[src/rtl/vm_pkg.sv]
// Shared types and constants for the change dispenser: FSM states,
// coin indices and the default denomination values.
package vm_pkg;

  typedef enum logic [1:0] {
    ST_IDLE   = 2'd0,
    ST_SELECT = 2'd1,
    ST_EJECT  = 2'd2,
    ST_DONE   = 2'd3
  } state_t;

  localparam logic [1:0] COIN_Q = 2'd0;
  localparam logic [1:0] COIN_D = 2'd1;
  localparam logic [1:0] COIN_N = 2'd2;
  localparam logic [1:0] COIN_P = 2'd3;

  localparam logic [7:0] COIN0_DEF = 8'd25;
  localparam logic [7:0] COIN1_DEF = 8'd10;
  localparam logic [7:0] COIN2_DEF = 8'd5;
  localparam logic [7:0] COIN3_DEF = 8'd1;

endpackage

[src/rtl/coin_picker.sv]
// Combinational greedy search: lowest-index (largest) denomination that
// fits in the remaining amount and whose tube is not empty.
module coin_picker
  import vm_pkg::*;
(
  input  logic [7:0] remaining,
  input  logic [3:0] coin_empty,
  input  logic [7:0] val0,
  input  logic [7:0] val1,
  input  logic [7:0] val2,
  input  logic [7:0] val3,
  output logic       found,
  output logic [1:0] sel
);

  always_comb begin
    found = 1'b0;
    sel   = COIN_Q;
    if (val0 <= remaining && !coin_empty[0]) begin
      found = 1'b1;
      sel   = COIN_Q;
    end else if (val1 <= remaining && !coin_empty[1]) begin
      found = 1'b1;
      sel   = COIN_D;
    end else if (val2 <= remaining && !coin_empty[2]) begin
      found = 1'b1;
      sel   = COIN_N;
    end else if (val3 <= remaining && !coin_empty[3]) begin
      found = 1'b1;
      sel   = COIN_P;
    end
  end

endmodule

[src/rtl/change_dispenser.sv]
// Drains a credit amount as a serial stream of coin-eject requests,
// largest coin first, flagging a shortfall when exact change is impossible.
module change_dispenser
  import vm_pkg::*;
#(
  parameter logic [7:0] COIN0_VAL = COIN0_DEF,
  parameter logic [7:0] COIN1_VAL = COIN1_DEF,
  parameter logic [7:0] COIN2_VAL = COIN2_DEF,
  parameter logic [7:0] COIN3_VAL = COIN3_DEF
) (
  input  logic       clk,
  input  logic       reset,
  input  logic       start,
  input  logic [7:0] amount,
  input  logic [3:0] coin_empty,
  input  logic       coin_ready,
  output logic       coin_valid,
  output logic [1:0] coin_sel,
  output logic       busy,
  output logic       done,
  output logic       short_chg,
  output logic [7:0] remaining
);

  state_t     state;
  logic       found;
  logic [1:0] pick_sel;
  logic [7:0] sel_val;

  coin_picker u_picker (
    .remaining  (remaining),
    .coin_empty (coin_empty),
    .val0       (COIN0_VAL),
    .val1       (COIN1_VAL),
    .val2       (COIN2_VAL),
    .val3       (COIN3_VAL),
    .found      (found),
    .sel        (pick_sel)
  );

  // Value of the coin currently being ejected, subtracted on the handshake.
  always_comb begin
    case (coin_sel)
      COIN_Q:  sel_val = COIN0_VAL;
      COIN_D:  sel_val = COIN1_VAL;
      COIN_N:  sel_val = COIN2_VAL;
      default: sel_val = COIN3_VAL;
    endcase
  end

  always_ff @(posedge clk) begin
    if (reset) begin
      state      <= ST_IDLE;
      coin_valid <= 1'b0;
      coin_sel   <= COIN_Q;
      busy       <= 1'b0;
      done       <= 1'b0;
      short_chg  <= 1'b0;
      remaining  <= 8'd0;
    end else begin
      done <= 1'b0;
      case (state)
        ST_IDLE: begin
          if (start) begin
            remaining <= amount;
            short_chg <= 1'b0;
            busy      <= 1'b1;
            state     <= ST_SELECT;
          end
        end
        ST_SELECT: begin
          if (remaining == 8'd0) begin
            busy  <= 1'b0;
            done  <= 1'b1;
            state <= ST_DONE;
          end else if (found) begin
            coin_sel   <= pick_sel;
            coin_valid <= 1'b1;
            state      <= ST_EJECT;
          end else begin
            // Nothing fits: stop with the unpaid amount left visible.
            short_chg <= 1'b1;
            busy      <= 1'b0;
            done      <= 1'b1;
            state     <= ST_DONE;
          end
        end
        ST_EJECT: begin
          if (coin_ready) begin
            remaining  <= remaining - sel_val;
            coin_valid <= 1'b0;
            state      <= ST_SELECT;
          end
        end
        ST_DONE: begin
          state <= ST_IDLE;
        end
        default: begin
          state <= ST_IDLE;
        end
      endcase
    end
  end

endmodule
[config.mk]
export PLATFORM = asap7
export DESIGN_NAME = change_dispenser
export DESIGN_NICKNAME = d
export VERILOG_FILES = /design/src/rtl/vm_pkg.sv /design/src/rtl/coin_picker.sv /design/src/rtl/change_dispenser.sv
export SDC_FILE = /design/constraint.sdc
export NUM_CORES = 1
export LEC_CHECK = 0
export BUFFER_PORTS_ARGS = -buffer_cell BUFx2_ASAP7_75t_R
export CAP_MARGIN = 15
export CORE_ASPECT_RATIO = 1.2
export CORE_MARGIN = 0.5
export CORE_UTILIZATION = 45
export CORNER = TC
export DETAILED_ROUTE_END_ITERATION = 6
export PLACE_DENSITY = 0.76
export RECOVER_POWER = 50
export SLEW_MARGIN = 20
export SYNTH_ARGS = -nofsm -noshare
export SYNTH_HDL_FRONTEND = slang
export SYNTH_SLANG_ARGS = --single-unit
[constraint.sdc]
# times in ps, capacitances in fF
create_clock -name clk -period 690 [get_ports clk]
set_input_delay 34.5 -clock clk [delete_from_list [all_inputs] [get_ports clk]]
set_output_delay 34.5 -clock clk [all_outputs]
set_load 1 [all_outputs]
==> flow_metrics.tcl, run 1 <==
set metrics [dict create \
    status "complete, no violations" \
    fmax_mhz 2670 \
    crit_path_top_delay_cell "DFFHQNx1" \
    drt_pass1_iterations 2 \
    crit_type "reg -> reg" \
    ys_warn_count 1 \
    slew_headroom_pct 68.7 \
    die_h_um 8.01 \
    crit_family "compound AO/OA/AOI/OAI gates" \
    dp_hpwl_um 297 \
    synth_nets 172 \
    seq_area_frac_synth_pct 25.3 \
    peakVddDrop_mv 2.28 \
    grt_pass1_wl_um 637 \
    clock-sinks 16 \
    grt_max_degree 13 \
    wl_um 388 \
    rsz0062_at_grt "no" \
    start_util_pct 47.2 \
    min_period_over_period_pct 54.2 \
    final_cell_mix "BUFx2 (32), INVx1 (22), AO21x1 (16), DFFHQNx1 (16), AND2x2 (10)" \
    cp.buffers_inverters 1 \
    synth.distinct_cells 33 \
    multi_input_area_um2 11.5 \
    worst_slew_pin_slew_ps 100 \
    syn_avg_cell_area_um2 0.119 \
    fillers 225 \
    viasPerCell 6.70 \
    final_common_cell "BUFx2" \
    syn2layout_area_growth_pct 14.1 \
    wl_per_cell_um 1.72 \
    period_minus_slack_ps 374 \
    clk_pin_slew_ps 30 \
    numPortBuffers 29 \
    seq_area_um2 4.67 \
    critPathLaunchType "flop" \
    clock_latency_ps 44 \
    num_rows 25 \
    finalSetupTns_ps 0 \
    gr-total-overflow 0 \
    cpMostUsedCell "XNOR2x2" \
    synthCells 155 \
    synthArstFlopShare_pct 0 \
    root_buffer "BUFx2" \
    ios 30 \
    netlist_area_um2 18.4 \
    worstPathArrival_ps 417 \
    htree_levels 1 \
    cts_hold_buf 0 \
    worst-path-max-fanout 7 \
    core_um2 39.0 \
    gp_congestion 0.492 \
    p_leak_nw 16.7 \
    ys_ff_latch 16 \
    yosys_most_used_dff "DFFHQNx1" \
    dr.first_iter.drc_count 47 \
    postCtsSetupBuffers 0 \
    final_cell_count_no_fill 226 \
    postRouteAntennaNets 0 \
    cp_slowest_stage_delay_ps 75 \
    num_antenna_cells 0 \
    end_kind "flop" \
    dp.cells 222 \
    min_path_type "in -> reg" \
    finalClockSkew_ps 3.32 \
    dieWidth_um 6.84 \
    finalSetupViolations 0 \
    grt_pass1_vias 1488 \
    cp_cell_sequence "INVx1 > AO21x1 > NAND2x1 > FAx1 > XNOR2x2 > XNOR2x2 > OR3x1 > OA211x2 > OA21x2" \
    cts_tree "built" \
    vias 1514 \
    cp.required_ps 733 \
    drive_gt1_share_pct 41.5 \
    drv_slew 0 \
    dieArea_um2 54.8 \
    p_per_area_nw_per_um2 4490 \
    ctsResizeCount 0 \
    grtUsageTotal_pct 9.12 \
    cts_buffers 3 \
    drc 0 \
    final-hold-violation-count 0 \
    cts.path.max_buffers 2 \
    nNetsFinal 194 \
    cap_violations 0 \
]
power breakdown:
group	internal (mW)	switching, mW
logic	0.0205	0.0195
registers	0.0320	0.00605
clock network	0.00713	0.00915
synth_stat cells, drive strengths merged, types with 3 or more instances:
cell | number | area (um^2)
OAI21 | 5 | 0.583
OR2 | 3 | 0.262
AOI221 | 3 | 0.612
INV | 22 | 0.962
OA21 | 9 | 0.919
DFFHQN | 16 | 4.67
OA22 | 3 | 0.437
BUF | 12 | 1.31
AO21 | 16 | 1.40
OR3 | 5 | 0.437
AND3 | 9 | 0.802
AND2 | 10 | 0.875
OA211 | 9 | 1.05
AOI21 | 4 | 0.467
NAND2 | 8 | 0.700
OR4 | 3 | 0.306
kinds of logic (layout without fill, tap and decap cells):
logic type / after synthesis / in the layout / share of synthesized area, %
XOR/XNOR: 2 / 2 / 1.74
adder cells (fa/ha/maj): 1 / 1 / 1.11
buffers and inverters: 34 / 55 / 12.4
AND/OR/NAND/NOR: 46 / 46 / 23.4
AO/OA/AOI/OAI: 56 / 56 / 36.0
flip-flops: 16 / 16 / 25.3
layout make-up:
type	count	share of cell area, %
Timing Repair Buffer	29	10.1
Sequential cell	16	22.2
Clock buffer	4	1.60
Multi-Input combinational cell	105	54.6
Tap cell	50	6.94
Inverter	22	4.58
metal layers:
metal	global-route usage (%)	up-vias	routed length (um)
M7	0	-	0
M3	20.2	105	214
M1	-	587	-
M6	0	0	0
M4	1.54	22	27
M2	19.4	800	133
M5	2.38	0	12
state kept, by name, summed over array words and instances, names as in the netlist:
name and flops:
remaining 8, coin_sel 2, state 2, busy 1
coin_valid 1, done 1, short_chg 1
stage by stage:
stage          utilization, %  worst slack, ps  hold slack, ps  power, mW  instance area, um^2
2_1_floorplan               -              340            46.8     0.0745                 18.4
3_3_place_gp             53.0              330            63.5     0.0782                 20.7
3_5_place_dp             53.0              323            63.2     0.0789                 20.7
4_1_cts                  53.9              319            10.2     0.0943                 21.0
5_1_grt                  53.9              305            11.0     0.0971                 21.0
6_report                 53.9              316            10.4     0.0944                 21.0
worst paths after layout:
kind	startpoint	slack (ps)	to	cells after the start
setup / recovery	coin_sel[0]$_SDFFE_PP0P_	316	remaining[3]$_SDFFE_PP0P_	9
hold / removal	reset	10	busy$_SDFFE_PP0P_	2
setup reg to reg	coin_sel[0]$_SDFFE_PP0P_	316	remaining[3]$_SDFFE_PP0P_	9
hold reg to reg	busy$_SDFFE_PP0P_	67	busy$_SDFFE_PP0P_	2
worst register-to-register path, delay by kind of cell (launching register included):
kind	cells	stage delay, ps
xor gates and xnor gates	2	73
AOI/OAI and AO/OA	3	101
DFF	1	75
buffers and inverters	1	38
adders and majority gates	1	41
and+or+nand+nor	2	46
(Power assumes the default switching activity.)
==> inputs of run 2 (changes only) <==
--- a/config.mk
+++ b/config.mk
@@ -5,6 +5,7 @@
 export SDC_FILE = /design/constraint.sdc
 export NUM_CORES = 1
 export LEC_CHECK = 0
+export ABC_AREA = 1
 export BUFFER_PORTS_ARGS = -buffer_cell BUFx2_ASAP7_75t_R
 export CAP_MARGIN = 15
 export CORE_ASPECT_RATIO = 1.2
==> constraint.sdc (replaced) <==
# times in ps, capacitances in fF
create_clock -name clk -period 375 [get_ports clk]
set_input_delay 18.75 -clock clk [delete_from_list [all_inputs] [get_ports clk]]
set_output_delay 18.75 -clock clk [all_outputs]
set_load 1 [all_outputs]
==> run 2 against run 1 <==
Against the previous run:
- the flow now finishes with violations (negative hold slack)
- hold slack worse by 11 ps
- synthesized area grew 1.1%
- maximum frequency up 16%
- sequential power is 87% higher
- via count is 7.5% lower
- design area rose by 4.7%
- final cell count rose by 5.8%
- highest routed layer unchanged
- largest cell class unchanged
- die area rose by 0.94%
- power grew 130%
- register-to-register slack got worse by 260 ps
==> flow_metrics.tcl, run 2 <==
set metrics [dict create \
    syn_avg_cell_area_um2 0.117 \
    cp_cell_sequence "INVx1 > NOR2x1 > INVx1 > AO21x1 > FAx1 > NOR2x1 > OR3x1 > OA211x2" \
    root_buffer "BUFx2" \
    postCtsSetupBuffers 0 \
    netlist_area_um2 18.6 \
    top_register "remaining" \
    synth_commonest_cells "INVx1 (21), AOI21x1 (20), DFFHQNx1 (16), NAND2x1 (15), OAI21x1 (13)" \
    clock-sinks 16 \
    gr-total-overflow 0 \
    dieWidth_um 6.87 \
    synth_top_area_share_pct 25.1 \
    synthCells 159 \
    worstPathArrival_ps 368 \
    final_area_um2 22.0 \
    num_antenna_cells 0 \
    crit_path_top_delay_cell "DFFHQNx1" \
    dpl_cell_area_um2 21.7 \
    p_per_area_nw_per_um2 9700 \
    ff2ff_path_depth 8 \
    final_cell_mix "BUFx2 (33), INVx1 (26), AOI21x1 (20)" \
    grt_max_degree 12 \
    min_path_cells 2 \
    period_minus_slack_ps 322 \
    worst_slew_pin_slew_ps 91.8 \
    slew_headroom_pct 71.3 \
    worst-path-stages 8 \
    wl_m3_um 182 \
    grt_pass1_wl_um 593 \
    reg.largest.list "remaining x8, coin_sel x2, state x2" \
    wl_um 349 \
    drv_slew 0 \
    finalSetupTns_ps 0 \
    worst-path-max-fanout 6 \
    cp_slowest_stage_delay_ps 80 \
    r2r_setup_slack_ps 53 \
    num_rows 25 \
    cts_tree "built" \
    end_kind "flop" \
    yosysMostFrequentCell "INVx1" \
    vias 1400 \
    wl_per_cell_um 1.46 \
    fmax_mhz 3110 \
    dp_hpwl_um 293 \
    cts_buffers 3 \
    cts_hold_buf 1 \
    finalSetupViolations 0 \
    die_h_um 8.05 \
    peakVddDrop_mv 3.68 \
    dpl_worst_slack_ps 72.6 \
    routedLengthm2_um 132 \
    synth.area.top_cells "DFFHQNx1 (25%), AOI21x1 (13%), OAI21x1 (8.1%)" \
    ctsResizeCount 0 \
    min_path_type "in -> reg" \
    status "finished, violations left" \
    drt_pass1_iterations 2 \
    worst_slack_ps 53.5 \
    dieArea_um2 55.3 \
    rsz0062_at_grt "no" \
    whs_ps -0.123 \
    synthArstFlopShare_pct 0 \
    violations "negative hold slack" \
    p_leak_nw 16.8 \
    drive_gt1_share_pct 31.7 \
    synth.distinct_cells 30 \
    postRouteAntennaNets 0 \
    min_period_over_period_pct 85.7 \
    crit_type "reg -> reg" \
    synth_nets 176 \
    cp.required_ps 422 \
    critPathLaunchType "flop" \
    drc 0 \
    synth_top_area_cell "DFFHQNx1" \
    clk_pin_slew_ps 32 \
    ys_ff_latch 16 \
    core_um2 39.0 \
    cap_violations 0 \
    largest_reg_flops 8 \
    grt_pass1_vias 1389 \
    yosys_most_used_dff "DFFHQNx1" \
    htree_levels 1 \
    ys_warn_count 1 \
    seq_area_frac_synth_pct 25.1 \
    start_util_pct 47.7 \
    finalClockSkew_ps 3.61 \
    numPortBuffers 29 \
    fillers 230 \
    syn2layout_area_growth_pct 18.2 \
    cts.path.max_buffers 2 \
    viasPerCell 5.86 \
    final_common_cell "BUFx2" \
    cp.buffers_inverters 2 \
    ios 30 \
    gp_congestion 0.526 \
    clock_latency_ps 45 \
    dr.first_iter.drc_count 7 \
    crit_family "flip-flops" \
    m4_length_um 24 \
    final-hold-violation-count 1 \
    grtUsageTotal_pct 8.29 \
    nNetsFinal 207 \
]
==> run 2: changes by cell type after synthesis, moves of 4 or more <==
cell,change
BUFx2,-4
AO21x1,-4
XOR2x2,+5
OA211x2,-7
OAI21x1,+8
AOI21x1,+16
AND2x2,-5
NOR2x1,+8
NAND2x1,+7
INVx2,+4
AND3x1,-4
BUFx6f,-5
==> run 2: worst register-to-register path: stages (launching register included) <==
cell and delay [ps]:
DFFHQNx1 80, INVx1 43, NOR2x1 23, INVx1 16, AO21x1 23, FAx1 52
NOR2x1 20, OR3x1 31, OA211x2 35
==> run 2: cell families after synthesis <==
family	synth area share [%]
buffers and inverters	10.2
and+or+nand+nor	25.3
xor gates and xnor gates	4.31
AOI/OAI and AO/OA	34.1
adders and majority gates	1.10
DFF	25.1
==> run 2: area by class of cell <==
cell class                      instances  area [um^2]  area share [%]
Clock buffer                            4        0.335            1.52
Inverter                               28         1.30            5.90
Multi-Input combinational cell        111         12.1            54.8
Sequential cell                        16         4.67            21.2
Tap cell                               50         1.46            6.63
Timing Repair Buffer                   30         2.19            9.94
==> run 2: worst paths after layout <==
check                                         startpoint                         to
worst min register to register   coin_valid$_SDFFE_PP0P_    coin_valid$_SDFFE_PP0P_
worst min-delay path                               reset     short_chg$_SDFFE_PP0P_
worst max-delay path            coin_sel[1]$_SDFFE_PP0P_  remaining[2]$_SDFFE_PP0P_
worst max register to register  coin_sel[1]$_SDFFE_PP0P_  remaining[2]$_SDFFE_PP0P_
==> run 2: stage by stage <==
step	hold WS, ps	power [mW]	instances	utilization (%)
6_report	-0.123	0.214	239	56.4
3_3_place_gp	47.3	0.184	234	55.6
2_1_floorplan	28.9	0.171	159	-
4_1_cts	1.13	0.215	239	56.6
5_1_grt	0.589	0.221	239	56.4
3_5_place_dp	48.1	0.186	234	55.6
==> run 2: power breakdown <==
group          leakage, nW  internal, mW  switching (mW)
registers             3.60        0.0612          0.0100
clock network        0.341        0.0131          0.0175
logic                 12.9        0.0490          0.0626
==> run 2: layer usage <==
metal  vias to the layer above  share of wire, %  GRT usage, %
M5                           0               2.6          2.31
M3                          63                52          17.5
M1                         579                 -             -
M2                         745                38          17.7
M7                           -                 0             0
M6                           0                 0             0
M4                          13               6.9          2.23
==> inputs of run 3 (changes only) <==
--- a/config.mk
+++ b/config.mk
@@ -13,7 +13,7 @@
 export CORE_UTILIZATION = 45
 export CORNER = TC
 export DETAILED_ROUTE_END_ITERATION = 6
-export PLACE_DENSITY = 0.76
+export PLACE_DENSITY = 0.78
 export RECOVER_POWER = 50
 export SLEW_MARGIN = 20
 export SYNTH_ARGS = -nofsm -noshare
==> constraint.sdc (replaced) <==
# times in ps, capacitances in fF
create_clock -name clk -period 270 [get_ports clk]
set_input_delay 13.5 -clock clk [delete_from_list [all_inputs] [get_ports clk]]
set_output_delay 13.5 -clock clk [all_outputs]
set_load 1 [all_outputs]
==> run 3 against run 2 <==
Against the previous run:
- the flow now finishes without violations
- design area is 8.2% higher
- wire length is 5.2% higher
- clock-buffer cell count stayed put
- flip-flop and latch count stayed put
- critical path type unchanged
==> flow_metrics.tcl, run 3 (synthesized netlist as in run 2, its figures left out) <==
set metrics [dict create \
    status "complete, no violations" \
    cts_buffers 3 \
    critPathLaunchType "flop" \
    use_m3_pct 19.6 \
    min_path_cells 4 \
    worst_slack_ps 6.21 \
    grt_pass1_wl_um 601 \
    nNetsFinal 224 \
    grtUsageTotal_pct 8.53 \
    htree_levels 1 \
    postRouteAntennaNets 0 \
    grtUsagem2_pct 16.3 \
    period_minus_slack_ps 264 \
    grt_busiest_layer "M3" \
    num_rows 25 \
    die_h_um 8.05 \
    wl_um 367 \
    cp_cell_sequence "BUFx3 > NAND2x1 > XOR2x2 > NAND2x2 > NOR2x2 > OAI21x1 > NAND2x1 > OAI21x1 > AOI21x1" \
    clock_latency_ps 45 \
    drv_slew 0 \
    rr_endpoint "remaining[7]$_SDFFE_PP0P_" \
    viasPerCell 5.73 \
    hold_start "coin_empty[0]" \
    wl_per_cell_um 1.43 \
    whs_ps 1.61 \
    ios 30 \
    worstPathArrival_ps 295 \
    gr-total-overflow 0 \
    worst_slew_pin_slew_ps 63.6 \
    dpl_worst_slack_ps 1.24 \
    total_power_mw 0.321 \
    dr.first_iter.drc_count 18 \
    cts_tree "built" \
    min_path_type "in -> reg" \
    final_common_cell "BUFx2" \
    globalRoutem4Util_pct 1.86 \
    drt_pass1_iterations 2 \
    hold_end "coin_sel[0]$_SDFFE_PP0P_" \
    vias 1467 \
    p_per_area_nw_per_um2 13500 \
    r2r_start "coin_sel[1]$_SDFFE_PP0P_" \
    dieWidth_um 6.87 \
    drc 0 \
    final_cell_mix "BUFx2 (36), INVx1 (21), AOI21x1 (20)" \
    fin_util_pct 61.0 \
    cp_slowest_stage_delay_ps 73 \
    finalSetupTns_ps 0 \
    worst-path-max-fanout 5 \
    clock-sinks 16 \
    crit_family "flip-flops" \
    largest_reg_flops 8 \
    numPortBuffers 29 \
    start_util_pct 47.7 \
    top_register "remaining" \
    rsz0062_at_grt "yes" \
    drive_gt1_share_pct 41.7 \
    dp_hpwl_um 313 \
    finalSetupViolations 0 \
    crit_path_top_delay_cell "DFFHQNx1" \
    fillers 228 \
    min_period_over_period_pct 97.7 \
    cp.required_ps 301 \
    crit_type "reg -> reg" \
    num_antenna_cells 0 \
    grt_max_degree 12 \
    gp_congestion 0.480 \
    cts.path.max_buffers 2 \
    root_buffer "BUFx2" \
    peakVddDrop_mv 5.85 \
    end_kind "flop" \
    clk_pin_slew_ps 31 \
    r2r_setup_slack_ps 6 \
    reg.largest.list "remaining x8, coin_sel x2, state x2" \
    final-hold-violation-count 0 \
    syn2layout_area_growth_pct 27.9 \
    slew_headroom_pct 80.1 \
    core_um2 39.0 \
    fmax_mhz 3790 \
    p_leak_nw 19.6 \
    cp.buffers_inverters 1 \
    finalClockSkew_ps 3.57 \
    ff2ff_path_depth 9 \
    dieArea_um2 55.3 \
    cap_violations 0 \
    grt_pass1_vias 1446 \
]
==> run 3: worst max path at each step <==
stage                                      to                startpoint  slack, ps  cells past startpoint
floorplan           remaining[3]$_SDFFE_PP0P_  coin_sel[1]$_SDFFE_PP0P_        0.3                     10
global placement    remaining[2]$_SDFFE_PP0P_  coin_sel[1]$_SDFFE_PP0P_          5                      8
detailed placement  remaining[7]$_SDFFE_PP0P_  coin_sel[1]$_SDFFE_PP0P_          1                     11
CTS                 remaining[7]$_SDFFE_PP0P_  coin_sel[1]$_SDFFE_PP0P_       0.04                      9
global route        remaining[7]$_SDFFE_PP0P_  coin_sel[1]$_SDFFE_PP0P_         -1                     11
finish              remaining[7]$_SDFFE_PP0P_  coin_sel[1]$_SDFFE_PP0P_          6                      9
==> run 3: per-stage QoR <==
stage               instances  cell area (um^2)
floorplan                 159              18.8
global placement          247              22.9
detailed placement        247              22.9
CTS                       255              23.6
global route              256              23.8
finish                    256              23.8
==> run 3: routing by layer <==
layer  up-vias  routed length, um
M3          67                197
M2         767                129
M7           -                  0
M1         613                  -
M6           0                  0
M5           0                 15
M4          20                 24
==> run 3: repair_timing <==
item | CTS | global route
resized for setup | 1 | 3
endpoints found under the setup margin | 1 | 6
pin swaps | 3 | 3
setup buffers | 1 | 1
endpoints found under the hold margin | 8 | 0
cloned | 0 | 0
hold buffers | 3 | 0
==> run 3: cell type report <==
class	count	area (um^2)	share of cell area, %
clock buffers	4	0.335	1.41
inverters	28	1.43	6.00
multi-input cells	111	12.3	51.6
flip-flops and latches	16	4.67	19.6
well taps	50	1.46	6.12
repair buffers	47	3.63	15.2
==> run 3: where the power goes <==
group          leakage [nW]  internal (mW)  total [mW]  switching, mW
combinational          15.6         0.0844       0.183         0.0983
sequential             3.60         0.0849      0.0964         0.0115
clock                 0.341         0.0182      0.0422         0.0240
total                  19.6          0.188       0.321          0.134
==> run 3: worst min-delay path, stage by stage <==
cell and delay [ps]:
BUFx2 15, AOI21x1 10, AO21x1 17, AOI21x1 9
